**src/rtl/pfu_redirect.sv**
```systemverilog
// -----------------------------------------------------------------------------
// pfu_redirect : instruction prefetch unit with pipelined fetch and redirect.
//
// It issues in-order fetch requests to the instruction cache and keeps up to
// 2**C_OUTST_X of them in flight. A small in-order tag queue remembers the
// address of every request that is still in flight. Responses are stored in a
// 2**C_FIFO_DEPTH_X entry buffer that the decoder reads. A new request is only
// issued when a buffer slot is free for every request already in flight, so
// the buffer can never overflow.
//
// A redirect (hvec_pc_wr_i) does four things: it reloads the PC, flushes the
// buffer, marks every in-flight response as stale so that it is dropped on
// arrival, and tags the next kept entry with SOFID_JUMP.
//
// Ports
//   clk_i, resetb_i        clock, asynchronous active-low reset
//   clk_en_i               clock enable; all state holds while low
//   ireq*                  fetch request channel to the instruction cache
//   irsp*                  in-order fetch response channel from the cache
//   ids_*                  head of the instruction buffer towards the decoder
//   hvec_pc_wr_i/_din_i    redirect strobe and target address
//   exs_hpl_i              current privilege level, forwarded on requests
// -----------------------------------------------------------------------------
module pfu_redirect #(
  parameter int unsigned C_BUS_SZX      = 5,
  parameter int unsigned C_FIFO_DEPTH_X = 2,
  parameter int unsigned C_OUTST_X      = 1,
  parameter int unsigned C_PC_STEP      = 4,
  parameter int unsigned SOFID_SZ       = 2,
  parameter logic [(2**C_BUS_SZX)-1:0] C_RESET_VECTOR = {(2**C_BUS_SZX){1'b0}},
  localparam int unsigned C_BUS_SZ      = 2**C_BUS_SZX
) (
  input  logic                clk_i,
  input  logic                resetb_i,
  input  logic                clk_en_i,
  input  logic                ireqready_i,
  output logic                ireqvalid_o,
  output logic [1:0]          ireqhpl_o,
  output logic [C_BUS_SZ-1:0] ireqaddr_o,
  output logic                irspready_o,
  input  logic                irspvalid_i,
  input  logic                irsprerr_i,
  input  logic [C_BUS_SZ-1:0] irspdata_i,
  output logic                ids_dav_o,
  input  logic                ids_ack_i,
  output logic [SOFID_SZ-1:0] ids_sofid_o,
  output logic [C_BUS_SZ-1:0] ids_ins_o,
  output logic                ids_ferr_o,
  output logic [C_BUS_SZ-1:0] ids_pc_o,
  input  logic                hvec_pc_wr_i,
  input  logic [C_BUS_SZ-1:0] hvec_pc_din_i,
  input  logic [1:0]          exs_hpl_i
);

  localparam int unsigned DEPTH = 2**C_FIFO_DEPTH_X;
  localparam int unsigned OUTST = 2**C_OUTST_X;
  localparam int unsigned FPW   = (C_FIFO_DEPTH_X > 0) ? C_FIFO_DEPTH_X : 1;
  localparam int unsigned TPW   = (C_OUTST_X > 0) ? C_OUTST_X : 1;
  localparam int unsigned FCW   = C_FIFO_DEPTH_X + 1;
  localparam int unsigned OCW   = C_OUTST_X + 1;
  // Wide enough to hold buffer occupancy plus in-flight requests.
  localparam int unsigned UCW   = C_FIFO_DEPTH_X + 2;

  localparam logic [FPW-1:0]      FIFO_LAST  = FPW'(DEPTH - 1);
  localparam logic [TPW-1:0]      TAG_LAST   = TPW'(OUTST - 1);
  localparam logic [SOFID_SZ-1:0] SOFID_RUN  = SOFID_SZ'(0);
  localparam logic [SOFID_SZ-1:0] SOFID_JUMP = SOFID_SZ'(1);

  logic [C_BUS_SZ-1:0] pc_q, pc_d;
  logic [OCW-1:0]      outst_q, outst_d;
  logic [OCW-1:0]      kill_q, kill_d;
  logic [FCW-1:0]      cnt_q, cnt_d;
  logic [FPW-1:0]      wr_ptr_q, wr_ptr_d, rd_ptr_q, rd_ptr_d;
  logic [TPW-1:0]      tag_wr_q, tag_wr_d, tag_rd_q, tag_rd_d;
  logic [SOFID_SZ-1:0] sofid_q, sofid_d;

  logic [C_BUS_SZ-1:0] tag_mem_q   [OUTST];
  logic [SOFID_SZ-1:0] buf_sofid_q [DEPTH];
  logic                buf_ferr_q  [DEPTH];
  logic [C_BUS_SZ-1:0] buf_pc_q    [DEPTH];
  logic [C_BUS_SZ-1:0] buf_ins_q   [DEPTH];

  logic [UCW-1:0] used_s;
  logic           redirect_s, req_s, accept_s, rsp_s, keep_s, pop_s;

  function automatic logic [FPW-1:0] fifo_next(input logic [FPW-1:0] p);
    logic [FPW-1:0] n;
    if (p == FIFO_LAST) begin
      n = FPW'(0);
    end else begin
      n = p + FPW'(1);
    end
    return n;
  endfunction

  function automatic logic [TPW-1:0] tag_next(input logic [TPW-1:0] p);
    logic [TPW-1:0] n;
    if (p == TAG_LAST) begin
      n = TPW'(0);
    end else begin
      n = p + TPW'(1);
    end
    return n;
  endfunction

  // Event decode. Every event is qualified by clk_en_i, so while the enable
  // is low each next-state value equals its current value. The request is
  // also withheld then, so that no handshake can complete while the unit is
  // frozen.
  always_comb begin
    redirect_s = clk_en_i & hvec_pc_wr_i;
    used_s     = UCW'(cnt_q) + UCW'(outst_q);
    req_s      = resetb_i & clk_en_i & ~hvec_pc_wr_i
               & (outst_q < OCW'(OUTST)) & (used_s < UCW'(DEPTH));
    accept_s   = req_s & ireqready_i;
    // A response can only arrive for a request that is in flight.
    rsp_s      = clk_en_i & irspvalid_i & (outst_q != OCW'(0));
    keep_s     = rsp_s & ~redirect_s & (kill_q == OCW'(0));
    pop_s      = clk_en_i & ids_ack_i & ~redirect_s & (cnt_q != FCW'(0));
  end

  // Next-state logic for the PC, counters, pointers and sofid state.
  always_comb begin
    pc_d     = pc_q;
    kill_d   = kill_q;
    cnt_d    = cnt_q;
    wr_ptr_d = wr_ptr_q;
    rd_ptr_d = rd_ptr_q;
    sofid_d  = sofid_q;
    // The tag queue tracks in-flight requests even across redirects, because
    // stale responses still come back and must be retired in order.
    outst_d  = outst_q + OCW'(accept_s) - OCW'(rsp_s);
    tag_wr_d = accept_s ? tag_next(tag_wr_q) : tag_wr_q;
    tag_rd_d = rsp_s ? tag_next(tag_rd_q) : tag_rd_q;
    if (redirect_s) begin
      pc_d     = hvec_pc_din_i;
      // Everything still in flight after this cycle is stale. The kill count
      // is reloaded here and never added to an older count.
      kill_d   = outst_q - OCW'(rsp_s);
      cnt_d    = FCW'(0);
      wr_ptr_d = FPW'(0);
      rd_ptr_d = FPW'(0);
      sofid_d  = SOFID_JUMP;
    end else begin
      if (accept_s) begin
        pc_d = pc_q + C_BUS_SZ'(C_PC_STEP);
      end else begin
        pc_d = pc_q;
      end
      if (rsp_s && (kill_q != OCW'(0))) begin
        kill_d = kill_q - OCW'(1);
      end else begin
        kill_d = kill_q;
      end
      cnt_d    = cnt_q + FCW'(keep_s) - FCW'(pop_s);
      wr_ptr_d = keep_s ? fifo_next(wr_ptr_q) : wr_ptr_q;
      rd_ptr_d = pop_s ? fifo_next(rd_ptr_q) : rd_ptr_q;
      sofid_d  = keep_s ? SOFID_RUN : sofid_q;
    end
  end

  // Control state registers.
  always_ff @(posedge clk_i or negedge resetb_i) begin
    if (!resetb_i) begin
      pc_q     <= C_RESET_VECTOR;
      outst_q  <= OCW'(0);
      kill_q   <= OCW'(0);
      cnt_q    <= FCW'(0);
      wr_ptr_q <= FPW'(0);
      rd_ptr_q <= FPW'(0);
      tag_wr_q <= TPW'(0);
      tag_rd_q <= TPW'(0);
      sofid_q  <= SOFID_JUMP;
    end else begin
      pc_q     <= pc_d;
      outst_q  <= outst_d;
      kill_q   <= kill_d;
      cnt_q    <= cnt_d;
      wr_ptr_q <= wr_ptr_d;
      rd_ptr_q <= rd_ptr_d;
      tag_wr_q <= tag_wr_d;
      tag_rd_q <= tag_rd_d;
      sofid_q  <= sofid_d;
    end
  end

  // Tag queue and instruction buffer storage.
  always_ff @(posedge clk_i or negedge resetb_i) begin
    if (!resetb_i) begin
      for (int unsigned i = 0; i < OUTST; i++) begin
        tag_mem_q[i] <= {C_BUS_SZ{1'b0}};
      end
      for (int unsigned i = 0; i < DEPTH; i++) begin
        buf_sofid_q[i] <= SOFID_RUN;
        buf_ferr_q[i]  <= 1'b0;
        buf_pc_q[i]    <= {C_BUS_SZ{1'b0}};
        buf_ins_q[i]   <= {C_BUS_SZ{1'b0}};
      end
    end else begin
      if (accept_s) begin
        tag_mem_q[tag_wr_q] <= pc_q;
      end
      if (keep_s) begin
        buf_sofid_q[wr_ptr_q] <= sofid_q;
        buf_ferr_q[wr_ptr_q]  <= irsprerr_i;
        buf_pc_q[wr_ptr_q]    <= tag_mem_q[tag_rd_q];
        buf_ins_q[wr_ptr_q]   <= irspdata_i;
      end
    end
  end

  assign ireqvalid_o = req_s;
  assign ireqhpl_o   = exs_hpl_i;
  assign ireqaddr_o  = pc_q;
  assign irspready_o = 1'b1;

  // The buffer head is read straight from the storage registers, so a write
  // into an empty buffer is visible one cycle later with no bypass.
  assign ids_dav_o   = (cnt_q != FCW'(0));
  assign ids_sofid_o = buf_sofid_q[rd_ptr_q];
  assign ids_ferr_o  = buf_ferr_q[rd_ptr_q];
  assign ids_pc_o    = buf_pc_q[rd_ptr_q];
  assign ids_ins_o   = buf_ins_q[rd_ptr_q];

endmodule

```
**config.mk**
```make
export PLATFORM = asap7
export DESIGN_NAME = pfu_redirect
export DESIGN_NICKNAME = d
export VERILOG_FILES = /design/src/rtl/pfu_redirect.sv
export SDC_FILE = /design/constraint.sdc
export NUM_CORES = 1
export LEC_CHECK = 0
export BUFFER_PORTS_ARGS = -buffer_cell BUFx2_ASAP7_75t_R
export CORE_UTILIZATION = 40
export CORNER = BC
export CTS_CLUSTER_SIZE = 20
export DETAILED_ROUTE_END_ITERATION = 7
export PLACE_DENSITY = 0.69
export SLEW_MARGIN = 20
export SYNTH_ARGS = -nofsm -noshare
export SYNTH_HDL_FRONTEND = slang
export SYNTH_SLANG_ARGS = --single-unit
```
**constraint.sdc**
```tcl
# times in ps, capacitances in fF
create_clock -name clk_i -period 340 [get_ports clk_i]
set_input_delay 51 -clock clk_i [delete_from_list [all_inputs] [get_ports clk_i]]
set_output_delay 51 -clock clk_i [all_outputs]
set_load 1 [all_outputs]
```
==> results.cfg, run 1 <==
[final_layout]
finalInstanceArea_um2 = 323
seqCellArea_um2 = 142
multi_input_area_um2 = 122
diodes = 0
final_common_cell = TIEHIx1
nets = 2536
final_cell_mix = 375 x TIEHIx1, 374 x DFFASRHQNx1, 278 x AO21x1
layout-drive-gt1-share_pct = 30.5
area_growth_pct = 15.2
fillers = 3384

[critical_path]
cp_data_arrival_time_ps = 267
cp_common_cell = BUFx6f
crit_required_ps = 289
end_kind = primary output
worst-path-buf-inv = 3
slowest_delay_ps = 43
path_cells = BUFx6f, BUFx6f, NAND2x1, OA211x2, AO21x1, BUFx2
crit_family = buffers and inverters
path_max_fanout = 55
critPathKind = register to primary output
cp-start-kind = register
slowest_stage = DFFASRHQNx1

[yosys]
synth-compound-area-share_pct = 22.4
synth-seq-cells = 374
synth_area_leader_cell = DFFASRHQNx1
synth_comb_area_leader = compound AO/OA/AOI/OAI gates
synth_xor_area_share_pct = 1.03
postSynthAreaPerCell_um2 = 0.145
synth_area_um2 = 280
ys_seq_area_share_pct = 50.6
synth_cell_type_count = 40
synthAdderAreaFrac_pct = 0.0728
synth.area.top_cells = DFFASRHQNx1 51%, AO21x1 8.7%, NAND2x1 7.4%, OA21x2 6.2%, NOR2x1 4.3%
yosys_warnings = 1
synthSimpleGateAreaFrac_pct = 19.7
synthFlopType = DFFASRHQNx1
netlist.area_leader.share_pct = 50.6
async_reset_ff_share_pct = 100
syn_inst = 1929

[power]
p_leak_nw = 170
total_power_w = 0.00651
powerDensity_nw_per_um2 = 20100
irDropWorstVdd_v = 0.00666

[sta]
setup_viol = 0
grt_setup_unrepaired = no
finalWorstSetupSlack_ps = 22.4
setup_tns_ps = 0
fmax_mhz = 3150
period_needed_ps = 318
worstMarginPinSlew_ps = 214
fin_hold_ws_ps = 3.74
hold_viol = 0
period_share_pct = 93.4
max-slew-margin-rel_pct = 33.0
finClkSkew_ps = 9.07
slew_violations = 0

[routing]
wirelength_mm = 6.12
wl_per_cell_um = 2.26
num_vias = 19200
first_pass_iters = 4
drtIter0Drc = 521
viasPerCell = 7.11
drtAntennaViolNets = 0
drc = 0

[global_routing]
grt_pass1_wl_mm = 9.59
m3_usage_pct = 17.8
gr-usage-m2_pct = 23.6
grtUsageTotal_pct = 9.04
busiest_layer = M2
grt_use_m4_pct = 2.07
grt_pass1_vias = 17600
grt_max_degree = 105
grt_overflow = 0

[placed_design]
numPortBuffers = 171
dp_hpwl_mm = 3.93
gp_congestion = 0.559
place_area_um2 = 311
dp_slack_ps = 48.5

[floorplanning]
io_pins = 178
die_y_um = 28.5
dieWidth_um = 28.5
dieArea_um2 = 811
start_util_pct = 40.5
placementRows = 97
core_um2 = 692

[clock_network]
cts_root_buf = BUFx8
clk_path_buf_depth = 3
clock_latency_ps = 74
cts_buffers = 22
post_cts_resized = 0
cts_tree = done
cts_sinks = 374
path_clk_slew_ps = 14
htreeDepth = 1

[flow_run]
cap_viol_max_count = 0

[worst_hold_path]
min-delay-path-class = primary input to register

[status]
status = complete, no violations
==> metrics by stage <==
stage                     instances  utilization (%)
after floorplan                2303                -
after global placement         2613             44.9
after detailed placement       2613             44.9
after CTS                      2705             46.7
after global routing           2707             46.7
final                          2707             46.7
==> worst reg2reg max path, stage delays in order (launching register included) <==
cell	delay [ps]
DFFASRHQNx1	58
OR5x1	42
OR4x1	50
OR5x1	62
OR3x1	30
OA211x2	27
==> power breakdown <==
part           switching [W]  internal (W)
sequential          0.000394       0.00220
clock               0.000567      0.000593
combinational        0.00130       0.00145
total                0.00226       0.00425
==> sequential cells by signal, summed over array words and instances (netlist names) <==
signal and flops:
outst_q 2, buf_sofid_q 4, tag_wr_q 1, rd_ptr_q 2, buf_ferr_q 4, tag_rd_q 1, buf_pc_q 128, cnt_q 3
sofid_q 1, buf_ins_q 128, kill_q 2, wr_ptr_q 2, tag_mem_q 64, ireqaddr_o 32
==> cell families after synthesis <==
| family | count (synthesis) |
|---|---|
| flip-flops | 374 |
| AO/OA/AOI/OAI | 623 |
| XOR/XNOR | 18 |
| AND/OR/NAND/NOR | 620 |
| buffers and inverters | 291 |
| adder cells (fa/ha/maj) | 1 |
| other | 2 |
==> layer usage <==
metal	wire length [um]	vias to the layer above
M1	-	7028
M2	2430	11000
M3	2900	1156
M4	688	106
M5	99	0
M6	0	0
M7	0	-
==> cell usage after synthesis (2+ instances only) <==
master,instances
OR4x2,2
OR3x1,24
AND4x1,2
AO32x1,2
OR4x1,21
XNOR2x2,17
NAND3x1,2
BUFx6f,2
AO221x1,2
INVx1,144
BUFx2,139
AND3x1,27
OR2x2,73
OA21x2,169
AO31x2,4
NOR2x1,138
NAND2x1,237
AOI21x1,6
OAI21x1,77
AO21x1,278
DFFASRHQNx1,374
OAI22x1,4
OR5x1,5
BUFx3,5
OA211x2,78
AND2x2,83
==> path summary, 6_finish.rpt <==
kind                                  start             end  slack [ps]  depth (start not counted)
max in group asynchronous          resetb_i   buf_pc_q[125]         245                          3
max                             rd_ptr_q[0]    ids_ins_o[3]          22                          6
min in group asynchronous          resetb_i  ireqaddr_o[21]          19                          3
min                        hvec_pc_din_i[0]   ireqaddr_o[0]           4                          3
min reg2reg                  buf_sofid_q[2]  buf_sofid_q[2]          41                          1
max reg2reg                   ireqaddr_o[6]  ireqaddr_o[18]          64                          5
==> layout make-up <==
cell class | instances | area share (%)
well taps | 243 | 2.19
flip-flops and latches | 374 | 43.9
repair buffers | 281 | 6.97
inverters | 144 | 1.96
clock buffers | 26 | 2.20
clock inverters | 1 | 0.117
multi-input cells | 1262 | 37.6
tie cells | 376 | 5.09
==> timing repair <==
| action | CTS | global route |
|---|---|---|
| setup endpoints to repair | 0 | 26 |
| hold buffers | 65 | 0 |
| setup buffers | 0 | 2 |
| hold endpoints to repair | 153 | 0 |
(Power assumes the default switching activity.)
==> run 2: changes to the inputs <==
==> constraint.sdc (replaced) <==
# times in ps, capacitances in fF
create_clock -name clk_i -period 390 [get_ports clk_i]
set_input_delay 58.5 -clock clk_i [delete_from_list [all_inputs] [get_ports clk_i]]
set_output_delay 58.5 -clock clk_i [all_outputs]
set_load 1 [all_outputs]
==> results.cfg, run 2 (synthesis gave the netlist of run 1 again) <==
[sta]
hold_viol = 0
slew_violations = 0
fin_hold_ws_ps = 1.96
max-slew-margin-rel_pct = 23.3
worstMarginPinSlew_ps = 246
setup_tns_ps = 0
period_needed_ps = 381
fmax_mhz = 2620
setup_viol = 0
finClkSkew_ps = 9.56
grt_setup_unrepaired = no
period_share_pct = 97.8

[placed_design]
numPortBuffers = 171
gp_congestion = 0.552
dp_hpwl_mm = 3.92

[power]
p_switching_w = 0.00197
switching_share_pct = 34.7
powerDensity_nw_per_um2 = 17800
power_frac_comb_pct = 42.2
p_clk_share_pct = 17.6
internal-power_w = 0.00371
irDropWorstVdd_v = 0.00610
power_frac_seq_pct = 40.2
p_leak_nw = 167

[global_routing]
grt_max_degree = 138
grt_pass1_wl_mm = 9.42
grt_pass1_vias = 17300
grt_overflow = 0
grtUsageTotal_pct = 8.87

[routing]
wirelength_mm = 6.02
drc = 0
viasPerCell = 7.21
num_vias = 19100
wl_per_cell_um = 2.27
drtIter0Drc = 469
drtAntennaViolNets = 0
first_pass_iters = 4

[floorplanning]
start_util_pct = 40.5
placementRows = 97
dieWidth_um = 28.5
dieArea_um2 = 811
die_y_um = 28.5
io_pins = 178
core_um2 = 692

[final_layout]
seqCellArea_um2 = 142
multi_input_area_um2 = 122
layout-drive-gt1-share_pct = 28.9
final_cell_mix = 375 x TIEHIx1, 374 x DFFASRHQNx1, 278 x AO21x1
area_growth_pct = 13.8
diodes = 0
nets = 2482
largestRegisters = buf_ins_q (128), buf_pc_q (128), tag_mem_q (64)
fillers = 3384
final_common_cell = TIEHIx1

[critical_path]
end_kind = primary output
path_cells = BUFx6f, BUFx16f, BUFx16f, OA211x2, AO21x1, BUFx2
crit_required_ps = 332
cp_data_arrival_time_ps = 323
cp_common_cell = BUFx16f
path_max_fanout = 72
slowest_stage = DFFASRHQNx1
cp-start-kind = register
slowest_delay_ps = 49
critPathKind = register to primary output

[clock_network]
clk_path_buf_depth = 3
cts_sinks = 374
post_cts_resized = 0
path_clk_slew_ps = 16
cts_root_buf = BUFx8
clock_latency_ps = 74
htreeDepth = 1
cts_buffers = 22
cts_tree = done

[status]
status = complete, no violations

[worst_hold_path]
min-delay-path-class = primary input to register

[flow_run]
cap_viol_max_count = 0
-- run 2: worst paths after layout --
| kind | depth (start not counted) | slack [ps] | start | endpoint |
|---|---|---|---|---|
| worst max-delay path | 6 | 9 | rd_ptr_q[0] | ids_ins_o[31] |
| worst min-delay path | 2 | 2 | irspdata_i[27] | buf_ins_q[59] |
| worst max register to register | 6 | 104 | outst_q[0] | buf_ins_q[97] |
| worst min register to register | 1 | 41 | buf_sofid_q[4] | buf_sofid_q[4] |
| max in group asynchronous | 3 | 254 | resetb_i | buf_ins_q[123] |
| min in group asynchronous | 2 | 10 | resetb_i | tag_mem_q[1] |
-- run 2: cell type report --
| type | instances | area share [%] |
|---|---|---|
| clock buffers | 25 | 2.22 |
| flip-flops and latches | 374 | 44.4 |
| repair buffers | 227 | 5.86 |
| clock inverters | 1 | 0.0229 |
| well taps | 243 | 2.22 |
| multi-input cells | 1262 | 38.1 |
| inverters | 144 | 1.99 |
| tie cells | 376 | 5.16 |
-- run 2: power by group through the flow --
stage / Combinational, W / Sequential [W] / Clock [W]
global placement: 0.00237 / 0.00231 / 0
finish: 0.00240 / 0.00228 / 0.00100
CTS: 0.00240 / 0.00228 / 0.00101
detailed placement: 0.00239 / 0.00231 / 0
floorplan: 0.00188 / 0.00224 / 0
global route: 0.00253 / 0.00231 / 0.00105
-- run 2: layer usage --
layer  wire [um]  part of all wire, %  vias to the layer above  track usage (%)
M1             -                    -                     6919                -
M2          2350                   39                    10900             22.9
M3          2890                   48                     1207             17.6
M4           671                   11                       95             1.95
M5           104                  1.7                        0             1.00
M6             0                    0                        0                0
M7             0                    0                        -                0
-- run 2: timing repair --
| item | 4_1_cts | 5_1_grt |
|---|---|---|
| hold buffers | 20 | 0 |
| endpoints found under the setup margin | 0 | 5 |
| endpoints found under the hold margin | 52 | 0 |
| setup buffers | 0 | 1 |
-- run 2: worst max-delay path, delay by kind of cell, from the launching register on --
kind,cells,cell delay (ps)
buf+inv,4,85
flops,1,49
compound gates,2,61
-- run 2: metrics by stage --
step	setup WS, ps	cells	cell area, um^2	utilization [%]	total power [W]
after floorplan	115	2303	297	-	0.00412
after global routing	5.47	2652	319	46.1	0.00589
after detailed placement	77.0	2603	310	44.8	0.00470
after global placement	78.7	2603	310	44.8	0.00467
final	8.76	2652	319	46.1	0.00568
after CTS	39.5	2649	318	46.0	0.00570
==> run 3: changes to the inputs <==
==> constraint.sdc (replaced) <==
# times in ps, capacitances in fF
create_clock -name clk_i -period 360 [get_ports clk_i]
set_input_delay 54 -clock clk_i [delete_from_list [all_inputs] [get_ports clk_i]]
set_output_delay 54 -clock clk_i [all_outputs]
set_load 1 [all_outputs]
==> results.cfg, run 3 (synthesis gave the netlist of run 1 again) <==
[critical_path]
rr_startpoint = ireqaddr_o[6]
critPathKind = register to primary output
path_cells = BUFx6f, OA211x2, AO21x1, BUFx2
path_max_fanout = 84
end_kind = primary output
crit_required_ps = 306
r2r_slack_ps = 81
slowest_delay_ps = 66
slowest_stage = OA211x2
reg2reg_depth = 5
cp-start-kind = register
cp_data_arrival_time_ps = 344
crit_family = compound AO/OA/AOI/OAI gates
reg2reg_to = ireqaddr_o[18]
worst-path-buf-inv = 2

[placed_design]
dp_hpwl_mm = 4.00
gp_congestion = 0.558
dp.cells = 2610
numPortBuffers = 171

[routing]
drtAntennaViolNets = 0
first_pass_iters = 4
drtIter0Drc = 527
m3_length_mm = 2.92
wl_per_cell_um = 2.25
wirelength_mm = 6.08
drc = 0
m4_length_um = 670
top_layer_used = M5
num_vias = 19200
viasPerCell = 7.12
wl_m2_mm = 2.38

[floorplanning]
dieArea_um2 = 811
start_util_pct = 40.5
dieWidth_um = 28.5
die_y_um = 28.5
placementRows = 97
core_um2 = 692
io_pins = 178

[sta]
slew_violations = 104
period_share_pct = 110
fin_hold_ws_ps = 4.59
worstMarginPinSlew_ps = 515
setup_viol = 20
finClkSkew_ps = 8.32
grt_setup_unrepaired = no
finalWorstSetupSlack_ps = -37.5
hold_viol = 0
max-slew-margin-rel_pct = -60.9
fmax_mhz = 2520
period_needed_ps = 398

[power]
p_leak_nw = 169
irDropWorstVdd_v = 0.00643
powerDensity_nw_per_um2 = 19000

[flow_run]
cap_viol_max_count = 0

[worst_hold_path]
min-delay-path-class = primary input to register
hold_start = hvec_pc_din_i[17]
hold_end = ireqaddr_o[17]
hold_depth = 3

[final_layout]
largestRegisters = buf_ins_q (128), buf_pc_q (128), tag_mem_q (64)
layout-drive-gt1-share_pct = 30.2
final_util_pct = 46.6
final_common_cell = TIEHIx1
stdcell_count = 2696
final_cell_mix = 375 x TIEHIx1, 374 x DFFASRHQNx1, 278 x AO21x1
nets = 2527
area_growth_pct = 14.8
diodes = 0

[clock_network]
clk_path_buf_depth = 3
path_clk_slew_ps = 13
cts_setup_buffers = 0
cts_root_buf = BUFx8
cts_buffers = 22
clock_latency_ps = 74
cts_tree = done
cts_sinks = 374
htreeDepth = 1

[global_routing]
grt_overflow = 0
grt_pass1_vias = 17600
grt_pass1_wl_mm = 9.50
grt_max_degree = 128
grtUsageTotal_pct = 8.93

[status]
status = finished with violations
violations = slew limit, setup timing
[run 3: metrics by stage]
| stage | worst slack, ps | cell area, um^2 | setup TNS, ps | power (W) |
|---|---|---|---|---|
| after floorplan | 89.1 | 297 | 0 | 0.00447 |
| after global placement | 51.6 | 310 | 0 | 0.00505 |
| after detailed placement | 47.4 | 310 | 0 | 0.00508 |
| after CTS | 12.6 | 322 | 0 | 0.00616 |
| after global routing | 3.25 | 322 | 0 | 0.00634 |
| final | -37.5 | 322 | -561 | 0.00613 |
[run 3: how the worst max path moves through the flow]
stage | from | end | slack [ps] | depth (start not counted)
floorplan | clk_en_i | cnt_q[2] | 89 | 9
global placement | clk_en_i | cnt_q[2] | 52 | 9
detailed placement | clk_en_i | cnt_q[2] | 47 | 9
CTS | rd_ptr_q[1] | ids_ins_o[3] | 13 | 4
global route | rd_ptr_q[0] | ids_ins_o[7] | 3 | 5
finish | rd_ptr_q[0] | ids_ferr_o | -38 | 4
[run 3: layer usage]
metal,vias to the layer above,track usage (%)
M1,7008,-
M2,10900,23.1
M3,1189,17.8
M4,102,1.84
M5,0,0.988
M6,0,0
M7,-,0
[run 3: power by group]
group	switching [W]	total [W]	internal [W]	leakage (nW)
logic	0.00123	0.00260	0.00137	117
registers	0.000375	0.00246	0.00208	44.5
clock network	0.000536	0.00107	0.000534	6.97
total	0.00214	0.00613	0.00399	169
[run 3: tightest hold or removal path, stage by stage]
cell	delay, ps
BUFx2	10
AND3x1	12
AO21x1	13
[run 3: layout make-up]
type                    count  area (um^2)
inverters                 144         6.36
flip-flops and latches    374          142
tie cells                 376         16.4
multi-input cells        1262          122
well taps                 243         7.09
clock inverters             2        0.467
repair buffers            272         21.6
fillers                  3389          370
clock buffers              23         6.69
[run 3: what timing repair did]
action                                  4_1_cts  5_1_grt
hold endpoints to repair                    133        2
resized for setup                             0        1
hold buffers                                 59        2
endpoints found under the setup margin        0        8
